**src/rtl/uart_prog_loader.sv**
```systemverilog
// uart_prog_loader
// ----------------
// Serial program loader for the 256x16 instruction memory. An 8N1 UART byte
// stream is received on rx, assembled into 16-bit words and written into the
// memory write port at consecutive addresses starting from 0. While a load is
// in progress (or after an error) cpu_hold keeps the CPU sequencer stopped.
//
// Byte stream after start: LEN (image is LEN+1 words), then HI/LO byte pairs,
// one pair per word. With UART_LOADER_CHECKSUM_EN defined, a trailing byte
// equal to the XOR of all HI/LO bytes follows the last word.
//
// Optional feature macro: UART_LOADER_CHECKSUM_EN (undefined by default).
//
// Ports:
//   clk        clock, all logic on rising edge
//   reset      synchronous, active-high reset
//   rx         UART line, idle high, asynchronous to clk
//   start      one-cycle request to begin a load
//   mem_we     one-cycle write strobe to instruction memory
//   mem_addr   write address (word index)
//   mem_wdata  write data {HI, LO}
//   cpu_hold   high while loading, finishing or errored
//   busy       high from accepted start until done/error
//   done       one-cycle pulse after the last word is written
//   frame_err  sticky: a stop bit was sampled low during a load
//   chk_err    sticky: checksum mismatch (tied 0 without the checksum feature)
//
// Internal strobe: byte_valid is a one-cycle pulse carrying rx_byte; there is
// no back-pressure, the loader must consume the byte in that cycle.
module uart_prog_loader #(
  parameter int CLKS_PER_BIT = 16
) (
  input  logic        clk,
  input  logic        reset,
  input  logic        rx,
  input  logic        start,
  output logic        mem_we,
  output logic [7:0]  mem_addr,
  output logic [15:0] mem_wdata,
  output logic        cpu_hold,
  output logic        busy,
  output logic        done,
  output logic        frame_err,
  output logic        chk_err
);

  localparam int HALF = CLKS_PER_BIT / 2;
  localparam int CW   = $clog2(CLKS_PER_BIT);

  // ---------------------------------------------------------------------
  // Receiver
  // ---------------------------------------------------------------------
  typedef enum logic [1:0] {
    RX_IDLE,
    RX_START,
    RX_DATA,
    RX_STOP
  } rx_state_t;

  rx_state_t     rx_state;
  logic          rx_meta;
  logic          rx_sync;
  logic          rx_prev;
  logic [CW-1:0] rx_cnt;
  logic [2:0]    rx_bit;
  logic [7:0]    rx_shift;
  logic [7:0]    rx_byte;
  logic          byte_valid;
  logic          frame_pulse;

  always_ff @(posedge clk) begin
    if (reset) begin
      rx_meta     <= 1'b1;
      rx_sync     <= 1'b1;
      rx_prev     <= 1'b1;
      rx_state    <= RX_IDLE;
      rx_cnt      <= '0;
      rx_bit      <= '0;
      rx_shift    <= '0;
      rx_byte     <= '0;
      byte_valid  <= 1'b0;
      frame_pulse <= 1'b0;
    end else begin
      rx_meta     <= rx;
      rx_sync     <= rx_meta;
      rx_prev     <= rx_sync;
      byte_valid  <= 1'b0;
      frame_pulse <= 1'b0;
      case (rx_state)
        RX_IDLE: begin
          // Falling edge of the synchronized line marks a candidate start bit.
          if (rx_prev && !rx_sync) begin
            rx_state <= RX_START;
            rx_cnt   <= '0;
          end
        end
        RX_START: begin
          if (rx_cnt == CW'(HALF - 1)) begin
            rx_cnt <= '0;
            // A line already back high at mid-bit was a glitch, not a frame.
            if (rx_sync) begin
              rx_state <= RX_IDLE;
            end else begin
              rx_state <= RX_DATA;
              rx_bit   <= '0;
            end
          end else begin
            rx_cnt <= rx_cnt + 1'b1;
          end
        end
        RX_DATA: begin
          if (rx_cnt == CW'(CLKS_PER_BIT - 1)) begin
            rx_cnt   <= '0;
            rx_shift <= {rx_sync, rx_shift[7:1]};  // LSB arrives first
            if (rx_bit == 3'd7) begin
              rx_state <= RX_STOP;
            end else begin
              rx_bit <= rx_bit + 3'd1;
            end
          end else begin
            rx_cnt <= rx_cnt + 1'b1;
          end
        end
        RX_STOP: begin
          if (rx_cnt == CW'(CLKS_PER_BIT - 1)) begin
            rx_cnt   <= '0;
            rx_state <= RX_IDLE;
            if (rx_sync) begin
              byte_valid <= 1'b1;
              rx_byte    <= rx_shift;
            end else begin
              frame_pulse <= 1'b1;
            end
          end else begin
            rx_cnt <= rx_cnt + 1'b1;
          end
        end
        default: rx_state <= RX_IDLE;
      endcase
    end
  end

  // ---------------------------------------------------------------------
  // Loader
  // ---------------------------------------------------------------------
  typedef enum logic [2:0] {
    L_IDLE,
    L_LEN,
    L_HI,
    L_LO,
    L_CHK,
    L_DONE,
    L_ERR
  } ld_state_t;

  ld_state_t  ld_state;
  logic [7:0] len;
  logic [7:0] idx;
  logic [7:0] hi_byte;

`ifdef UART_LOADER_CHECKSUM_EN
  logic [7:0] csum;
`else
  assign chk_err = 1'b0;
`endif

  // busy mirrors "state is LEN/HI/LO/CHK"; it is set on every entry into LEN
  // and cleared on every exit from that group, so it doubles as the guard
  // for frame errors (which only matter while a load is in flight).
  always_ff @(posedge clk) begin
    if (reset) begin
      ld_state  <= L_IDLE;
      len       <= '0;
      idx       <= '0;
      hi_byte   <= '0;
      mem_we    <= 1'b0;
      mem_addr  <= '0;
      mem_wdata <= '0;
      cpu_hold  <= 1'b0;
      busy      <= 1'b0;
      done      <= 1'b0;
      frame_err <= 1'b0;
`ifdef UART_LOADER_CHECKSUM_EN
      csum      <= '0;
      chk_err   <= 1'b0;
`endif
    end else begin
      mem_we <= 1'b0;
      done   <= 1'b0;
      if (busy && frame_pulse) begin
        ld_state  <= L_ERR;
        frame_err <= 1'b1;
        busy      <= 1'b0;
      end else begin
        case (ld_state)
          L_IDLE: begin
            // cpu_hold is released here so it falls together with done.
            cpu_hold <= 1'b0;
            if (start) begin
              ld_state <= L_LEN;
              busy     <= 1'b1;
              cpu_hold <= 1'b1;
            end
          end
          L_LEN: begin
            if (byte_valid) begin
              len      <= rx_byte;
              idx      <= '0;
              ld_state <= L_HI;
`ifdef UART_LOADER_CHECKSUM_EN
              csum     <= '0;
`endif
            end
          end
          L_HI: begin
            if (byte_valid) begin
              hi_byte  <= rx_byte;
              ld_state <= L_LO;
`ifdef UART_LOADER_CHECKSUM_EN
              csum     <= csum ^ rx_byte;
`endif
            end
          end
          L_LO: begin
            if (byte_valid) begin
              mem_we    <= 1'b1;
              mem_addr  <= idx;
              mem_wdata <= {hi_byte, rx_byte};
`ifdef UART_LOADER_CHECKSUM_EN
              csum      <= csum ^ rx_byte;
`endif
              // Compare before incrementing so LEN=255 stops at address 255.
              if (idx == len) begin
`ifdef UART_LOADER_CHECKSUM_EN
                ld_state <= L_CHK;
`else
                ld_state <= L_DONE;
                busy     <= 1'b0;
`endif
              end else begin
                idx      <= idx + 8'd1;
                ld_state <= L_HI;
              end
            end
          end
`ifdef UART_LOADER_CHECKSUM_EN
          L_CHK: begin
            if (byte_valid) begin
              busy <= 1'b0;
              if (rx_byte == csum) begin
                ld_state <= L_DONE;
              end else begin
                chk_err  <= 1'b1;
                ld_state <= L_ERR;
              end
            end
          end
`endif
          L_DONE: begin
            done     <= 1'b1;
            ld_state <= L_IDLE;
          end
          L_ERR: begin
            if (start) begin
              frame_err <= 1'b0;
`ifdef UART_LOADER_CHECKSUM_EN
              chk_err   <= 1'b0;
`endif
              ld_state  <= L_LEN;
              busy      <= 1'b1;
            end
          end
          default: ld_state <= L_IDLE;
        endcase
      end
    end
  end

endmodule

```
**config.mk**
```make
export PLATFORM = ihp-sg13g2
export DESIGN_NAME = uart_prog_loader
export DESIGN_NICKNAME = d
export VERILOG_FILES = /design/src/rtl/uart_prog_loader.sv
export SDC_FILE = /design/constraint.sdc
export NUM_CORES = 1
export LEC_CHECK = 0
export BUFFER_PORTS_ARGS = -buffer_cell sg13g2_buf_2
export CAP_MARGIN = 10
export CORE_UTILIZATION = 62
export CTS_CLUSTER_DIAMETER = 50
export DETAILED_ROUTE_END_ITERATION = 10
export PLACE_DENSITY_LB_ADDON = 0.3
export SLEW_MARGIN = 20
export SYNTH_ARGS = -nofsm -noshare
export SYNTH_HDL_FRONTEND = slang
export SYNTH_SLANG_ARGS = --single-unit
```
**constraint.sdc**
```tcl
create_clock -name clk -period 2.05 [get_ports clk]
set_clock_uncertainty 0.15 [all_clocks]
set_input_delay 0.205 -clock clk [delete_from_list [all_inputs] [get_ports clk]]
set_output_delay 0.205 -clock clk [all_outputs]
set_load 0.02 [all_outputs]
```
==> summary.txt <==
Detailed routing
  • DRC viols: 0
  • Metal4 wire length: 596 microns
  • 1st-iter DRT viols: roughly 260
  • Metal3 Routed Length: around 5.0 mm
  • DRT Pass-1 Iters: 4
  • Vias per inst: 5.72
  • DR vias: 3444
  • WL final: approximately 13 mm
  • Detail Route Antenna Nets: 0
  • Metal2 wire length: roughly 7.4 mm
  • Routed length per instance: 21.6 microns

Global routing
  • First-pass GRT wire length: ~21 mm
  • Total gr overflow: 0
  • Antenna violations before repair: 0
  • Largest net degree at the start of global routing: 17
  • Vias in the first global route: between 3000 and 4000
  • Gr usage total: 0.0874

Min path
  • WHS Endpoint: rx_bit[0]
  • Worst Hold Class: in2reg
  • Hold depth: 3
  • Worst Hold Launch: reset

Placed design
  • DP Area: between 8000 and 9000 sq um
  • I/O Buffers: 32
  • GPL Wtd Cong: around 0.47
  • Hpwl dp: just under 10 mm

Layout
  • Reg area: around 4200 sq um
  • Fillcell total: around 500
  • Multi-input gate area: 2950 sq um
  • Final Cell Area: roughly 8900 sq um
  • Commonest non-fill, non-tap cell in the layout: nand2_1
  • Synth-to-Final Area Change: 18.0%
  • Nets: between 500 and 600
  • Most frequent cells in the layout: nand2_1, dfrbpq_1, tiehi, a21oi_1, buf_1
  • N_diodes: 0
  • Share of cells above drive strength 1: 0.0914

CTS
  • Clock Pin Slew Worst Setup and Hold Paths: 0.03 ns
  • Cts repair resizes: 0
  • Clk root buf: buf_4
  • H-tree depth: 4
  • Setup Buffers After CTS: 0
  • Worst-Skew Late Latency: 0.34 ns
  • Clock tree from TritonCTS: built
  • CTS Buf Count: 17
  • Clk sinks: 86
  • Clock Tree Buf Depth: 2

Pwr
  • Pwr/cell area: ~380 nW/um^2
  • Leakage Power: approximately 210 nW
  • Worst vdd ir: between 3 and 4 mV

Floorplan
  • Initial Util: 0.648
  • Die height: between 100 and 150 microns
  • Num ports: 34
  • Num tapcells: 0
  • Core area: about 12000 sq um
  • Die W: ~150 microns
  • Die ar.: 21100 sq um
  • # rows: 28

Synth
  • Sequential area share after synthesis: 0.559
  • Synth area leader: dfrbpq_1
  • Top cells by area, synth: dfrbpq_1, nand2_1, a21oi_1
  • Netlist Area Pre-Place: about 7500 sq um
  • Cell variety after synth: 33
  • Synth Register Bits: 86
  • Yosys warns: 1
  • Cells after synthesis: around 450
  • Post-synth top area share: 0.559
  • Syn Area/Cell: about 17 sq um

Critical path
  • Worst setup SP type: register
  • Critical path endpoint category: register
  • RR Endpoint: mem_wdata[7]
  • CP Max Fanout: 8
  • CP required: about 2.1 ns
  • WP data arrival: about 1.6 ns
  • R2r startpoint: ld_state[1]
  • FF-to-FF setup slack: about 0.46 ns
  • Critical path class: reg2reg
  • Worst R2R Path Depth: 6

STA
  • Max-fanout violation count: 1
  • Minimum clock period: between 1.5 and 2 ns
  • Total negative slack: 0 ns
  • Slew @ Worst Pin: around 0.44 ns
  • RSZ-0062 raised after global routing: false
  • Fin crit share: 0.777
  • Final setup viols: 0
  • Max-slew violation count: 0
  • Relative slew margins: 0.826
  • Final hold viol count: 0
  • Upper clock frequency limit: 628 MHz

Job
  • Maxcap violations: 0

Status
  • Failing checks: max-fanout violations
  • Status: finished, violations left
-- cells by family after synthesis --
kind of cell | Yosys count | share of synthesized area
AOI/OAI and AO/OA | 89 | 0.110
xor gates and xnor gates | 9 | 0.0173
buffers and inverters | 46 | 0.0481
DFF | 86 | 0.559
muxes | 8 | 0.0192
other | 2 | 0.00192
and+or+nand+nor | 213 | 0.244
-- stage by stage --
stage	cells	total power, W	hold slack (ns)	setup WS (ns)	util
after floorplan	538	0.00235	0.116	0.866	-
after global placement	573	0.00236	0.119	0.585	0.724
after detailed placement	573	0.00237	0.137	0.508	0.724
after CTS	602	0.00339	0.0224	0.486	0.765
after global routing	602	0.00346	0.0572	0.318	0.765
final	602	0.00338	0.0351	0.458	0.765
-- report_power, final --
group | switching, W | internal, W | total (W)
clock network | 0.000424 | 0.000603 | 0.00103
registers | 0.00000634 | 0.00227 | 0.00228
logic | 0.0000534 | 0.0000183 | 0.0000717
-- worst max-delay path by stage --
stage	slack, ns	to	from	cells past startpoint
3_5_place_dp	0.51	mem_addr[1]	ld_state[1]	6
6_report	0.46	mem_wdata[7]	ld_state[1]	6
5_1_grt	0.32	mem_wdata[7]	ld_state[1]	6
4_1_cts	0.49	mem_wdata[7]	ld_state[1]	6
2_1_floorplan	0.87	busy	idx[2]	6
3_3_place_gp	0.59	mem_addr[2]	ld_state[1]	6
-- cell type report --
type | instances | share of cell area
Timing Repair Buffer | 68 | 0.0640
Multi-Input combinational cell | 319 | 0.332
Tie cell | 87 | 0.0709
Inverter | 15 | 0.00979
Sequential cell | 86 | 0.473
Clock buffer | 17 | 0.0440
Clock inverter | 10 | 0.00612
-- sequential cells by signal, indices dropped and copies added, names as in the netlist --
register     cells
idx              8
len              8
rx_sync          1
hi_byte          8
rx_prev          1
rx_byte          8
rx_state         2
mem_addr         8
rx_meta          1
frame_err        1
done             1
ld_state         3
rx_shift         8
frame_pulse      1
mem_wdata       16
busy             1
rx_bit           3
byte_valid       1
cpu_hold         1
rx_cnt           4
mem_we           1
-- synth_stat cells, drive strengths merged --
library cell	count
nand4	11
nand3b	4
nand3	11
a21oi	61
and4	4
nor2	24
or4	5
nand2	99
inv	15
tiehi	1
o21ai	21
a221oi	3
nor2b	15
nand2b	2
nor4	2
a22oi	3
or2	5
a21o	1
dfrbpq	86
tielo	1
mux2	8
and3	6
xnor2	9
nor3	11
and2	14
buf	31
-- per-layer routing --
| metal | vias to the layer above | track usage | share of wire |
|---|---|---|---|
| Metal5 | - | 0 | 0 |
| Metal4 | 0 | 0.000872 | 0.046 |
| Metal3 | 118 | 0.119 | 0.39 |
| Metal2 | 1531 | 0.247 | 0.57 |
| Metal1 | 1795 | - | - |
-- worst max-delay path, stage by stage (launching register included) --
cell and delay [ns]:
dfrbpq_1 0.23, nor2b_2 0.22, and4_1 0.26, buf_1 0.21, buf_1 0.20, nand2_1 0.09
a21oi_1 0.10
-- repair_timing --
action / in CTS / in global routing
setup endpoints to repair: 0 / 0
hold buffers: 2 / 0
endpoints found under the hold margin: 2 / 0
(Power assumes the default switching activity.)
